File: src/rtl/mmc1a_mapper.sv
// MMC1A bank-switching mapper: 5-bit serial register port plus PRG/CHR/mirroring decode.
// Optional `MMC1A_SRAM_GATE_EN: PRG bit 4 gates the SRAM enable (MMC1B-style).
module mmc1a_mapper (
  input  logic M2,
  input  logic nRES,
  input  logic nROMSEL,
  input  logic CPU_RnW,
  input  logic CPU_D0,
  input  logic CPU_D7,
  input  logic CPU_A13,
  input  logic CPU_A14,
  input  logic PPU_A10,
  input  logic PPU_A11,
  input  logic PPU_A12,
  output logic PRG_A14,
  output logic PRG_A15,
  output logic PRG_A16,
  output logic PRG_A17,
  output logic CHR_A12,
  output logic CHR_A13,
  output logic CHR_A14,
  output logic CHR_A15,
  output logic CHR_A16,
  output logic PRG_nCE,
  output logic SRAM_CE,
  output logic CIRAM_A10
);

  // Only four bits of history are needed: the fifth bit comes straight from CPU_D0.
  logic [3:0] sr_q, sr_d;
  logic [2:0] cnt_q, cnt_d;
  logic       w_prev_q, w_prev_d;
  logic [4:0] ctrl_q, ctrl_d;
  logic [4:0] chr0_q, chr0_d;
  logic [4:0] chr1_q, chr1_d;
  logic [4:0] prg_q, prg_d;

  logic       w_now;
  logic       accept;
  logic [4:0] load_val;

  assign w_now    = ~nROMSEL & ~CPU_RnW;
  assign accept   = w_now & ~w_prev_q;
  assign load_val = {CPU_D0, sr_q};

  always_comb begin
    sr_d     = sr_q;
    cnt_d    = cnt_q;
    w_prev_d = w_now;
    ctrl_d   = ctrl_q;
    chr0_d   = chr0_q;
    chr1_d   = chr1_q;
    prg_d    = prg_q;
    if (accept) begin
      if (CPU_D7) begin
        sr_d        = 4'b0000;
        cnt_d       = 3'd0;
        ctrl_d[3:2] = 2'b11;
      end else if (cnt_q == 3'd4) begin
        sr_d  = 4'b0000;
        cnt_d = 3'd0;
        unique case ({CPU_A14, CPU_A13})
          2'b00:   ctrl_d = load_val;
          2'b01:   chr0_d = load_val;
          2'b10:   chr1_d = load_val;
          default: prg_d  = load_val;
        endcase
      end else begin
        sr_d  = {CPU_D0, sr_q[3:1]};
        cnt_d = cnt_q + 3'd1;
      end
    end
  end

  always_ff @(posedge M2 or negedge nRES) begin
    if (!nRES) begin
      sr_q     <= 4'b0000;
      cnt_q    <= 3'd0;
      w_prev_q <= 1'b0;
      ctrl_q   <= 5'b01100;
      chr0_q   <= 5'b00000;
      chr1_q   <= 5'b00000;
      prg_q    <= 5'b00000;
    end else begin
      sr_q     <= sr_d;
      cnt_q    <= cnt_d;
      w_prev_q <= w_prev_d;
      ctrl_q   <= ctrl_d;
      chr0_q   <= chr0_d;
      chr1_q   <= chr1_d;
      prg_q    <= prg_d;
    end
  end

  always_comb begin
    unique case (ctrl_q[1:0])
      2'd0:    CIRAM_A10 = 1'b0;
      2'd1:    CIRAM_A10 = 1'b1;
      2'd2:    CIRAM_A10 = PPU_A10;
      default: CIRAM_A10 = PPU_A11;
    endcase
  end

  always_comb begin
    if (ctrl_q[4]) begin
      {CHR_A16, CHR_A15, CHR_A14, CHR_A13, CHR_A12} = PPU_A12 ? chr1_q : chr0_q;
    end else begin
      {CHR_A16, CHR_A15, CHR_A14, CHR_A13} = chr0_q[4:1];
      CHR_A12 = PPU_A12;
    end
  end

  // PRG_A17 bypasses the fixed-bank logic: it selects the 256 KB half in every mode.
  always_comb begin
    PRG_A17 = prg_q[3];
    unique case (ctrl_q[3:2])
      2'b10:   {PRG_A16, PRG_A15, PRG_A14} = CPU_A14 ? prg_q[2:0] : 3'b000;
      2'b11:   {PRG_A16, PRG_A15, PRG_A14} = CPU_A14 ? 3'b111 : prg_q[2:0];
      default: {PRG_A16, PRG_A15, PRG_A14} = {prg_q[2:1], CPU_A14};
    endcase
  end

  assign PRG_nCE = nROMSEL;

`ifdef MMC1A_SRAM_GATE_EN
  assign SRAM_CE = nROMSEL & CPU_A14 & CPU_A13 & ~prg_q[4];
`else
  logic unused_prg4;
  assign unused_prg4 = prg_q[4];
  assign SRAM_CE     = nROMSEL & CPU_A14 & CPU_A13;
`endif

endmodule

File: config.mk
export PLATFORM = ihp-sg13g2
export DESIGN_NAME = mmc1a_mapper
export DESIGN_NICKNAME = d
export VERILOG_FILES = /design/src/rtl/mmc1a_mapper.sv
export SDC_FILE = /design/constraint.sdc
export NUM_CORES = 1
export LEC_CHECK = 0
export ABC_CLOCK_PERIOD_IN_PS = 1300
export BUFFER_PORTS_ARGS = -buffer_cell sg13g2_buf_1
export CAP_MARGIN = 40
export CORE_UTILIZATION = 35
export CTS_CLUSTER_DIAMETER = 120
export DETAILED_ROUTE_END_ITERATION = 6
export HOLD_SLACK_MARGIN = 0.03
export PLACE_DENSITY_LB_ADDON = 0.25
export SETUP_SLACK_MARGIN = 0.5
export SKIP_CTS_REPAIR_TIMING = 1
export SLEW_MARGIN = 20
export SYNTH_ARGS = -nofsm -noshare
export SYNTH_HDL_FRONTEND = slang
export SYNTH_SLANG_ARGS = --single-unit
File: constraint.sdc
create_clock -name M2 -period 1.3 [get_ports M2]
set_input_delay 0.13 -clock M2 [delete_from_list [all_inputs] [get_ports M2]]
set_output_delay 0.13 -clock M2 [all_outputs]
set_load 0.05 [all_outputs]
# [Word-level counts from Yosys, hierarchy flattened]
# Index checks and enable logic that the tools add are counted.
# W data, S select, Z words.
[totals] elab_cells=54 reg_bits=27 output_inout_bits=12 inputBits=11
[op_classes] add_sub_neg=1 muxes=19 bitwise_logic=9 n_reduce_logical=10 eq_ne=7
[op_table] op="$mux W4" n=4
[op_table] op="$reduce_and A4 Y1" n=4
[op_table] op="$mux W3" n=4
[op_table] op="$eq A2 B2 Y1 const B" n=4
[op_table] op="$pmux W1 S2" n=3
[op_table] op="$mux W1" n=5
[op_table] op="$mux W5" n=1
[op_table] op="$not A1 Y1" n=5
[op_table] op="$and A1 B1 Y1" n=4
[op_table] op="$eq A2 B1 Y1 const B" n=2
[op_table] op="$logic_not A2 Y1" n=2
[op_table] op="$reduce_bool A2 Y1" n=2
[op_table] op="$add A3 B1 Y3 const B" n=1
[op_table] op="$eq A3 B3 Y1 const B" n=1
[op_table] op="$pmux W1 S3" n=1
[op_table] op="$reduce_and A3 Y1" n=1
[op_table] op="$reduce_or A3 Y1" n=1
[op_table] op="$mux W2" n=1

# [Longest topological paths before layout]
# Gate-level depths: netlist (run 1).
[depth] depth_word=4 depth_mapped=5 depth_no_buf=4

# [Worst setup path before layout (run 1)]
# Ideal clock, no wire load.
[synth_timing] path_type="input -> output" start="input CPU_A14" end="output PRG_A15" n_path_buf=1 path_stages=5 setup_slack_ns=0.284 t_required_ns=1.170 arrival_ns=0.886 cell_sequence="buf_1 inv_1 nor2_1 nor2_1 o21ai_1"
[synth_via] elab_chain_len=2 elab_cells_between_ends=3 classes_between="mux (3)"
[synth_rtl] element="start: declaration" line_no="11" text="input logic CPU_A14,"
[synth_rtl] element="$mux W3 (on tied branches)" line_no="118, 117"
[synth_rtl] element="$pmux W1 S2 (*)" line_no="116" text="unique case (ctrl_q[3:2])"
[synth_rtl] element="end: declaration" line_no="16" text="output logic PRG_A15,"
# Every way passes the cells marked *; elsewhere a longest branch is shown, timed or not.

# [Final worst setup path (run 1)]
[layout_timing] start="register w_prev_q" end="register chr1_q[1]"
[layout_via] elab_chain_len=3
[layout_rtl] element="start: declaration" line_no="32" text="logic w_prev_q, w_prev_d;"
[layout_rtl] element="start signal: assignment" line_no="87" text="w_prev_q <= w_prev_d;"
[layout_rtl] element="$not A1 Y1" line_no="43" text="assign accept = w_now & ~w_prev_q;"
[layout_rtl] element="$and A1 B1 Y1" line_no="43"
[layout_rtl] element="$reduce_and A4 Y1 (no source line)"
[layout_rtl] element="end signal: assignment" line_no="90" text="chr1_q <= chr1_d;"
[layout_rtl] element="end: declaration" line_no="35" text="logic [4:0] chr1_q, chr1_d;"
# No other way between the ends.
# A chain may end at the register's enable or synchronous reset.

==> summary by stage, run 1 <==
STA
The setup total negative slack is 0 ns. The final hold violation count is 0. The number of max-slew violations in the final report is 0.

The worst-margin pin slew is ~0.27 ns. Setup repair after global routing could not meet its margin everywhere. The final worst clock skew is 0.006609 ns.

The smallest clock period supported by the final layout is computed as 1.064 ns. The setup-violating endpoint count in the final report is 0. Timing would allow up to roughly 940 MHz. The final critical path takes up between 80% and 90% of the cycle. In this run the tightest slew margin relative to its limit is 89.30%. The max-fanout violation count is 0.

Yosys
The most frequent cell after synthesis is sg13g2_dfrbpq_1. The synthesized netlist occupies a cell area of 2333 sq um. Of the synthesized area, sequential elements account for 56.69%. The synthesized design devotes to its leading area cell type 56.69% of total area.

Sorting the synthesized cells by area gives the leading types as sg13g2_dfrbpq_1 (57%), sg13g2_mux2_1 (16%), sg13g2_o21ai_1 (6.6%), sg13g2_nand2_1 (3.4%), sg13g2_nor2_1 (2.5%). The mean instance size in the synthesized netlist is around 20 sq um. The total of warnings raised by yosys is 1. The commonest cells after synthesis are sg13g2_dfrbpq_1 (27), sg13g2_mux2_1 (21), sg13g2_o21ai_1 (17). The total nets after synthesis is 128. Summed over all instances, the cell type with the most area after synthesis is sg13g2_dfrbpq_1. In the synthesized netlist the dominant register cell turns out to be sg13g2_dfrbpq_1. The synthesized design contains 27 register bits. The number of instances in the synthesized netlist is 117.

The number of distinct library cell variants in the gate-level netlist after synthesis is 20.

CTS
Clock tree synthesis inserted a total of 5 buffers. The insertion delay of the later-clocked pin in the worst-skew pair is 0.19 ns. Clock-pin slew was measured on the worst setup and hold paths at 0.05 ns. CTS saw 27 sinks. TritonCTS built the clock tree. The depth of the CTS H-tree is 2. CTS placed an instance of sg13g2_buf_4 at the clock tree root. The buffer levels on the longest clock path is 2.

Detailed routing
Wire segments on Metal4 add up to 57 um in the final route. The number of vias per cell is 5.994. The number of optimization iterations in the first detailed-route pass is 4. The first-iteration detailed-routing DRC count is 70. The number of routed nets with antenna violations is 0.

The routed length on Metal2 is ~2.4 mm. For this block, the routed nets add up to 4.354 mm of wire. In the detailed route, the total length drawn on Metal3 is 1.898 mm. The count of unresolved DRC violations after routing is 0.

Across all layers, the routed design uses 983 vias. After detailed routing, the average wire length per cell comes to 26.55 um.

Power and ir drop
Across the VDD grid, the largest voltage drop is 4.049 mV. The power density of the placed cells is 635.5 nW/um^2. The static power due to leakage is 0.2330 uW.

Die
The flow inserted 0 tap cells. The floorplan step defined a die boundary enclosing around 14000 sq um. Once the floorplan was initialized, standard cells occupied 36.24% of the core.

After floorplanning, the core was divided into 21 placement rows. For this design the top-level I/O count stands at 23. From left edge to right edge, the die measures ~120 um. The height of the chip is 116.7 um. The total core area is 6439 sq um.

Finish
Compared with the post-synthesis result, the final layout area differs by 25.27%. The utilization after layout is 45.39%. The fraction of layout cells with a size suffix above 1 is 25.61%. The number of inserted diodes is 0. Fill cells in the final layout number 404. The final net count is ~170.

Placement
At the end of routability-driven placement, the weighted congestion stood at 0.5075. The count of buffers inserted at the top-level ports is 22. The half-perimeter wire length after detailed placement is 3.282 mm.

Global route
The pin count of the biggest net entering global routing is 9. The number of antenna violations at the first check in global routing is 0. The via count of the first global-routing pass is 1006.

The all-layer global routing usage is 4.527%. Summed over all layers, the global routing overflow is 0. The first global-routing pass estimated 6.796 mm of wire.

Worst setup path
The critical path endpoint category is a flip-flop. STA puts the critical path data required time at 1.38 ns. At the worst endpoint, the arrival time is 1.14 ns. The setup path with the least slack is of type flip-flop to flip-flop. Along the worst path, the maximum fanout reaches 3. STA classifies the critical path startpoint as a flip-flop.

Run
The count of maximum capacitance violations is 0.

Outcome
The flow ran to the end, and the final reports show no timing, DRC or antenna violations.

Hold path
In this run the worst hold path is classified as primary input to flip-flop.
-- worst max-delay path: stages, from the launching register on --
cell,delay [ns]
sg13g2_dfrbpq_2,0.19
sg13g2_nor4_2,0.14
sg13g2_nand3_1,0.12
sg13g2_buf_4,0.11
sg13g2_nor3_2,0.11
sg13g2_buf_2,0.12
sg13g2_mux2_1,0.16
-- flip-flops by register name, indices dropped and copies added (netlist names) --
signal	cells
cnt_q	3
sr_q	4
w_prev_q	1
chr1_q	5
ctrl_q	5
chr0_q	5
prg_q	4
-- final timing paths --
check,cells after the start,slack (ns),startpoint,end
worst max-delay path,6,0.24,w_prev_q,chr1_q[1]
worst min-delay path,2,0.11,CPU_RnW,w_prev_q
worst max register to register,6,0.24,w_prev_q,chr1_q[1]
worst min register to register,2,0.32,cnt_q[2],cnt_q[2]
max in group asynchronous,2,0.82,nRES,ctrl_q[2]
min in group asynchronous,1,0.17,nRES,w_prev_q
-- layout make-up --
class,count,area [sq um],share of cell area [%]
repair buffers,42,457.2,15.64
multi-input cells,82,999.7,34.20
inverters,5,41.73,1.428
flip-flops and latches,27,1332,45.56
clock buffers,7,87.09,2.980
clock inverters,1,5.443,0.1862
-- through the flow --
step                area [sq um]  setup slack (ns)  power (uW)  hold WS [ns]  instances
detailed placement          2589           0.06999        1502        0.3096        146
floorplan                   2400            0.2966        1430        0.1829        117
global placement            2589            0.1447        1493        0.2981        146
finish                      2923            0.2359        1858        0.1149        164
CTS                         2682            0.1370        1832        0.1078        154
global route                2923            0.1713        1933        0.1175        164
-- cells by family (layout without fill, tap and decap cells) --
group | after synthesis | in the layout | synth area share, %
buffers and inverters | 8 | 55 | 2.100
flip-flops | 27 | 27 | 56.69
multiplexers | 21 | 21 | 16.33
AO/OA/AOI/OAI | 24 | 24 | 9.642
AND/OR/NAND/NOR | 37 | 37 | 15.24
-- metal layers --
metal	track usage, %	vias up	share of wire, %
Metal2	11.61	440	55
Metal5	0	-	0
Metal3	7.098	13	44
Metal4	0	0	1.3
Metal1	-	530	-
-- cells in the final DEF (no fill, tap or decap), drive strengths merged --
master / count
mux2: 21
nor2b: 3
dfrbpq: 27
a21oi: 5
and3: 2
nor2: 8
nor3: 4
nand3b: 1
or3: 1
nand4: 2
nand2: 11
nand3: 1
a21o: 2
o21ai: 17
inv: 6
nor4: 2
buf: 49
nand2b: 2
-- power by group --
group | switching [uW] | total, uW | internal [uW]
sequential | 56.3 | 1280 | 1220
clock | 172 | 334 | 162
combinational | 138 | 245 | 107
No activity file was read; power rests on OpenSTA's default activity.
==> run 2: changes to the inputs <==
--- a/config.mk
+++ b/config.mk
@@ -5,7 +5,7 @@
 export SDC_FILE = /design/constraint.sdc
 export NUM_CORES = 1
 export LEC_CHECK = 0
-export ABC_CLOCK_PERIOD_IN_PS = 1300
+export ABC_CLOCK_PERIOD_IN_PS = 1090
 export BUFFER_PORTS_ARGS = -buffer_cell sg13g2_buf_1
 export CAP_MARGIN = 40
 export CORE_UTILIZATION = 35
==> constraint.sdc (replaced) <==
create_clock -name M2 -period 1.09 [get_ports M2]
set_input_delay 0.109 -clock M2 [delete_from_list [all_inputs] [get_ports M2]]
set_output_delay 0.109 -clock M2 [all_outputs]
set_load 0.05 [all_outputs]
==> summary by stage, run 2 (synthesis results as in run 1) <==
Global route
The number of antenna violations at the first check in global routing is 0 (unchanged). The all-layer global routing usage is 4.362% (was 4.527%). The pin count of the biggest net entering global routing is 9 (unchanged).

The remaining global-route overflow came to 0 (unchanged). The wire length of the first global-routing pass is 6.559 mm (was 6.796 mm). The via count of the first global-routing pass is 1047 (was 1006).

CTS
The clock tree from TritonCTS is built (unchanged). The clock-pin slew reported for the worst setup and hold paths after clock tree synthesis is 0.05 ns (about the same). The root buffer selected by CTS is sg13g2_buf_4 (unchanged).

The buffer levels on the longest clock path is 2 (unchanged). The depth of the CTS H-tree is 2 (unchanged). The TritonCTS buffer count is 5 (unchanged). The insertion delay of the later-clocked pin in the worst-skew pair was 0.20 ns (was 0.19 ns). The sink count of the clock tree came to 27 (unchanged).

Finish
Largest registers ranked by flip-flop count: chr0_q (5), chr1_q (5), ctrl_q (5) (unchanged). The utilization after layout is 48.69% (was 45.39%). The commonest non-fill, non-tap cell in the layout is sg13g2_buf_1 (unchanged). The number of inserted diodes is 0 (unchanged).

The final net count is 177 (was 174). The relative area change from synthesis to final layout is 34.37% (was 25.27%). The fraction of layout cells with a size suffix above 1 is 37.35% (was 25.61%). Commonest cells after routing, fill and taps aside: sg13g2_buf_1 (20), sg13g2_dfrbpq_1 (19), sg13g2_o21ai_1 (17), sg13g2_mux2_1 (17), sg13g2_buf_8 (15) (was sg13g2_buf_1 (28), sg13g2_dfrbpq_1 (22), sg13g2_mux2_1 (21)).

Die
The top-level port count is 23 (unchanged). The number of well taps came to 0 (unchanged). The height of the chip was 116.7 um (unchanged). The overall die area is 13610 sq um (unchanged). The total core area is 6439 sq um (unchanged). The initial cell density of the core came to 36.24% (unchanged).

The total number of placement rows is 21 (unchanged). The chip width is 116.7 um (unchanged).

STA
The number of max-slew violations in the final report was 0 (unchanged). The worst hold slack is 0.08594 ns (was 0.1149 ns). The worst-margin pin slew was 0.2334 ns (was 0.2682 ns). The final hold violation count is 0 (unchanged). Unrepaired setup endpoints after global routing: true (unchanged).

The fraction of the cycle the final worst path needs is 98.31% (was 81.85%). The final worst clock skew came to 0.006148 ns (was 0.006609 ns). The setup-violating endpoint count in the final report was 0 (unchanged). The relative max-transition margin is 90.69% (was 89.30%). The fmax is 933.2 MHz (was 939.8 MHz). The max-fanout violation count is 0 (unchanged). The time the worst path needs with I/O delays and setup is 1.072 ns (was 1.064 ns).

Detailed routing
The detail-routed net length per standard cell is 25.25 um (was 26.55 um). The number of optimization iterations in the first detailed-route pass came to 4 (unchanged). The first-iteration detailed-routing DRC count was 77 (was 70).

The total Metal4 wirelength after detailed routing was 139 um (was 57 um). The number of routed nets with antenna violations is 0 (unchanged). The number of vias per cell is 6.102 (was 5.994).

The post-detailed-routing wire length is 4.191 mm (was 4.354 mm). The via count was 1013 (was 983). The amount of wire on Metal3 after detailed routing is 1.891 mm (was 1.898 mm). The routed length on Metal2 is 2.160 mm (was 2.397 mm).

The count of unresolved DRC violations after routing is 0 (unchanged).

Hold path
The path category of the worst min-delay check is primary input to flip-flop (unchanged).

Placement
The global placement routability congestion is 0.4921 (was 0.5075). The count of buffers inserted at the top-level ports is 22 (unchanged). The half-perimeter wire length after detailed placement is 3.163 mm (was 3.282 mm).

Power and ir drop
The internal power component is 1813 uW (was 1492 uW). The part of the power in combinational logic is 15.5% (was 13.2%). The relative contribution of sequential cells to total power is 67.2% (was 68.9%). The power density of the placed cells came to 722.4 nW/um^2 (was 635.5 nW/um^2).

The maximum ir drop on the vdd rail is 5.387 mV (was 4.049 mV). The switching share of power is 19.95% (was 19.69%). The total net switching power came to 451.9 uW (was 365.8 uW). The static power due to leakage came to 0.2289 uW (was 0.2330 uW). The clock power share came to 17.3% (was 18.0%).

Worst setup path
The worst-path maximum fanout came to 5 (was 3). The type of element launching the critical path is a flip-flop (unchanged). The arrival time of data at the critical path endpoint is 1.15 ns (was 1.14 ns). The critical path endpoint category is a flip-flop (unchanged).

The worst setup path category is flip-flop to flip-flop (unchanged). The required time of the critical path is 1.17 ns (was 1.38 ns).

Run
The count of maximum capacitance violations is 0 (unchanged).

Outcome
Outcome: completed (unchanged).
## run 2: path summary, 6_finish.rpt
check                      startpoint         to  slack (ns)  cells past startpoint
hold reg to reg             chr1_q[2]  chr1_q[2]        0.32                      1
setup / recovery             w_prev_q  chr0_q[1]        0.02                      5
hold / removal                nROMSEL   w_prev_q        0.09                      3
min in group asynchronous        nRES  chr0_q[2]        0.21                      1
max in group asynchronous        nRES  chr1_q[1]        0.57                      2
setup reg to reg             w_prev_q  chr0_q[1]        0.02                      5
## run 2: area by class of cell
cell class,instances,area (sq um)
clock buffer,6,79.83
clock inverter,1,5.443
fill,379,3304
inverter,5,41.73
multi-input combinational,82,1022
sequential,27,1337
timing repair buffer,45,649.6
## run 2: routing by layer
layer   share of wire [%]  vias to the layer above  track usage, %
Metal2                 52                      441           10.56
Metal3                 45                       34           7.306
Metal4                3.3                        0               0
Metal5                  0                        -               0
Metal1                  -                      538               -
## run 2: power groups by stage
stage	combinational, uW	sequential [uW]	clock, uW
floorplan	192	1520	0
global placement	264	1530	0
detailed placement	275	1530	0
CTS	278	1510	404
global route	378	1530	445
finish	351	1520	392
## run 2: critical path, stage by stage, from the launching register on
cell and delay (ns):
sg13g2_dfrbpq_2 0.20, sg13g2_nor4_2 0.12, sg13g2_nand3_1 0.22, sg13g2_nor3_2 0.16, sg13g2_buf_8 0.11, sg13g2_mux2_1 0.15
## run 2: stage by stage
step                      total power, uW  TNS (ns)  cell area [sq um]  worst slack [ns]  cells
final                                2265         0               3135           0.01841    166
after global routing                 2352   -0.5929               3135          -0.06028    166
after CTS                            2194         0               2760           0.02101    157
after detailed placement             1808         0               2674           0.02264    150
after global placement               1790         0               2674           0.03352    150
after floorplan                      1713         0               2439           0.08662    117
==> run 3: changes to the inputs <==
--- a/config.mk
+++ b/config.mk
@@ -8,10 +8,10 @@
 export ABC_CLOCK_PERIOD_IN_PS = 1090
 export BUFFER_PORTS_ARGS = -buffer_cell sg13g2_buf_1
 export CAP_MARGIN = 40
-export CORE_UTILIZATION = 35
+export CORE_UTILIZATION = 55
 export CTS_CLUSTER_DIAMETER = 120
 export DETAILED_ROUTE_END_ITERATION = 6
-export HOLD_SLACK_MARGIN = 0.03
+export HOLD_SLACK_MARGIN = 0.1
 export PLACE_DENSITY_LB_ADDON = 0.25
 export SETUP_SLACK_MARGIN = 0.5
 export SKIP_CTS_REPAIR_TIMING = 1
==> summary by stage, run 3 (synthesis results as in run 1) <==
Finish
Largest registers ranked by flip-flop count: chr0_q (5), chr1_q (5), ctrl_q (5) (unchanged). The utilization after layout is 80.88% (was 48.69%). The number of non-filler instances in the completed layout is 173 (was 166). The fraction of layout cells with a size suffix above 1 is 33.53% (was 37.35%).

The commonest non-fill, non-tap cell in the layout is sg13g2_buf_1 (unchanged). The design area is 3170 sq um (was 3135 sq um). The relative area change from synthesis to final layout is 35.85% (was 34.37%). The number of inserted diodes is 0 (unchanged). The final net count came to 183 (was 177). Commonest cells after routing, fill and taps aside: sg13g2_buf_1 (27), sg13g2_dfrbpq_1 (22), sg13g2_o21ai_1 (17), sg13g2_mux2_1 (17), sg13g2_buf_8 (14) (was sg13g2_buf_1 (20), sg13g2_dfrbpq_1 (19), sg13g2_o21ai_1 (17), sg13g2_mux2_1 (17), sg13g2_buf_8 (15)).

Worst setup path
The capture point of the critical path is prg_q[3] (was chr0_q[1]). The critical path endpoint category is a flip-flop (unchanged). The destination of the worst register-to-register timing path was prg_q[3] (was chr0_q[1]). The number of cells on the worst reg-to-reg path was 5 (unchanged). The worst-path maximum fanout was 4 (was 5). The arrival time of data at the critical path endpoint is 1.19 ns (was 1.15 ns). The type of element launching the critical path is a flip-flop (unchanged). The required time of the critical path is 1.18 ns (was 1.17 ns). The worst flop-to-flop path startpoint is w_prev_q (unchanged). The source of the critical timing path is w_prev_q (unchanged). The setup slack of the worst register-to-register path was -0.0009 ns (was 0.02 ns). The worst setup path category is flip-flop to flip-flop (unchanged).

STA
The setup-violating endpoint count in the final report came to 2 (was 0). The fraction of the cycle the final worst path needs is 100.1% (was 98.31%). The worst hold slack was 0.1502 ns (was 0.08594 ns).

The number of max-slew violations in the final report was 0 (unchanged). The relative max-transition margin is 90.55% (was 90.69%). The max-fanout violation count was 0 (unchanged). The worst-margin pin slew is 0.2369 ns (was 0.2334 ns). The time the worst path needs with I/O delays and setup is 1.091 ns (was 1.072 ns). The fmax was 916.6 MHz (was 933.2 MHz). Unrepaired setup endpoints after global routing: true (unchanged). The final worst clock skew came to 0.01390 ns (was 0.006148 ns). The final hold violation count came to 0 (unchanged). The post-route worst setup slack came to -0.0009408 ns (was 0.01841 ns).

Placement
The count of buffers inserted at the top-level ports was 22 (unchanged). The instance area at placement is 2656 sq um (was 2674 sq um). The cell count after placement is 150 (unchanged). The global placement routability congestion is 0.4745 (was 0.4921).

The half-perimeter wire length after detailed placement is 3.194 mm (was 3.163 mm).

Detailed routing
The count of unresolved DRC violations after routing is 0 (unchanged). The post-detailed-routing wire length is 4.568 mm (was 4.191 mm). The number of optimization iterations in the first detailed-route pass came to 4 (unchanged). The detail-routed net length per standard cell is 26.40 um (was 25.25 um). The first-iteration detailed-routing DRC count was 71 (was 77).

The number of routed nets with antenna violations is 0 (unchanged). The number of vias per cell was 6.538 (was 6.102). The via count came to 1131 (was 1013).

CTS
The clock-pin slew reported for the worst setup and hold paths after clock tree synthesis was 0.09 ns (was 0.05 ns). The buffer levels on the longest clock path is 2 (unchanged). The insertion delay of the later-clocked pin in the worst-skew pair is 0.22 ns (was 0.20 ns). The sink count of the clock tree is 27 (unchanged). The depth of the CTS H-tree is 2 (unchanged). The root buffer selected by CTS was sg13g2_buf_2 (was sg13g2_buf_4). The TritonCTS buffer count is 5 (unchanged). The clock tree from TritonCTS was built (unchanged).

Die
The initial cell density of the core is 59.54% (was 36.24%). The number of well taps is 0 (unchanged). The top-level port count came to 23 (unchanged). The total number of placement rows is 16 (was 21). The total core area is 3919 sq um (was 6439 sq um). The overall die area is 10030 sq um (was 13610 sq um). The chip width is 100.1 um (was 116.7 um). The height of the chip is 100.1 um (was 116.7 um).

Outcome
The checks that failed: setup timing. Outcome: finished, violations left (was completed).

Global route
The all-layer global routing usage is 6.146% (was 4.362%). The number of antenna violations at the first check in global routing was 0 (unchanged). The wire length of the first global-routing pass is 6.458 mm (was 6.559 mm).

The via count of the first global-routing pass was 1032 (was 1047). The pin count of the biggest net entering global routing was 9 (unchanged). The remaining global-route overflow is 0 (unchanged).

Power and ir drop
The static power due to leakage is 0.07708 uW (was 0.2289 uW). The maximum ir drop on the vdd rail is 8.882 mV (was 5.387 mV). The power consumption was 2211 uW (was 2265 uW). The power density of the placed cells is 697.6 nW/um^2 (was 722.4 nW/um^2).

Hold path
The path category of the worst min-delay check was primary input to flip-flop (unchanged).

Run
The count of maximum capacitance violations was 0 (unchanged).
[run 3: critical path, cell delays in order, from the launching register on]
cell	delay, ns
sg13g2_dfrbpq_2	0.22
sg13g2_nor4_2	0.11
sg13g2_nand3_1	0.22
sg13g2_nor3_2	0.16
sg13g2_buf_8	0.11
sg13g2_mux2_1	0.15
[run 3: worst min path at each step]
stage,end,cells after the start,from,slack [ns]
6_report,chr0_q[4],2,CPU_D0,0.15
5_1_grt,chr0_q[4],2,CPU_D0,0.13
4_1_cts,w_prev_q,3,CPU_RnW,0.12
3_5_place_dp,chr1_q[0],1,chr1_q[0],0.31
3_3_place_gp,prg_q[3],1,prg_q[3],0.31
2_1_floorplan,w_prev_q,1,CPU_RnW,0.16
[run 3: cell type report]
type	count	area, sq um
Timing Repair Buffer	51	709.4
Fill cell	134	749.3
Inverter	5	41.73
Clock buffer	7	59.88
Sequential cell	27	1332
Multi-Input combinational cell	82	1022
Clock inverter	1	5.443
[run 3: metal layers]
metal	global-route usage [%]	vias to the layer above	wire length, um
Metal3	9.834	53	1957
Metal1	-	551	-
Metal2	15.43	527	2331
Metal4	0	0	279
Metal5	0	-	0
[run 3: metrics by stage]
stage	setup TNS, ns	setup slack (ns)
after detailed placement	-0.09628	-0.03032
final	-0.001574	-0.0009408
after CTS	-0.1482	-0.04369
after global placement	0	0.01269
after global routing	-0.9272	-0.08707
after floorplan	0	0.08662
[run 3: where the power goes]
group | internal (uW) | switching, uW | total, uW
clock | 116 | 207 | 323
combinational | 184 | 192 | 376
sequential | 1450 | 65.6 | 1510
total | 1750 | 465 | 2210
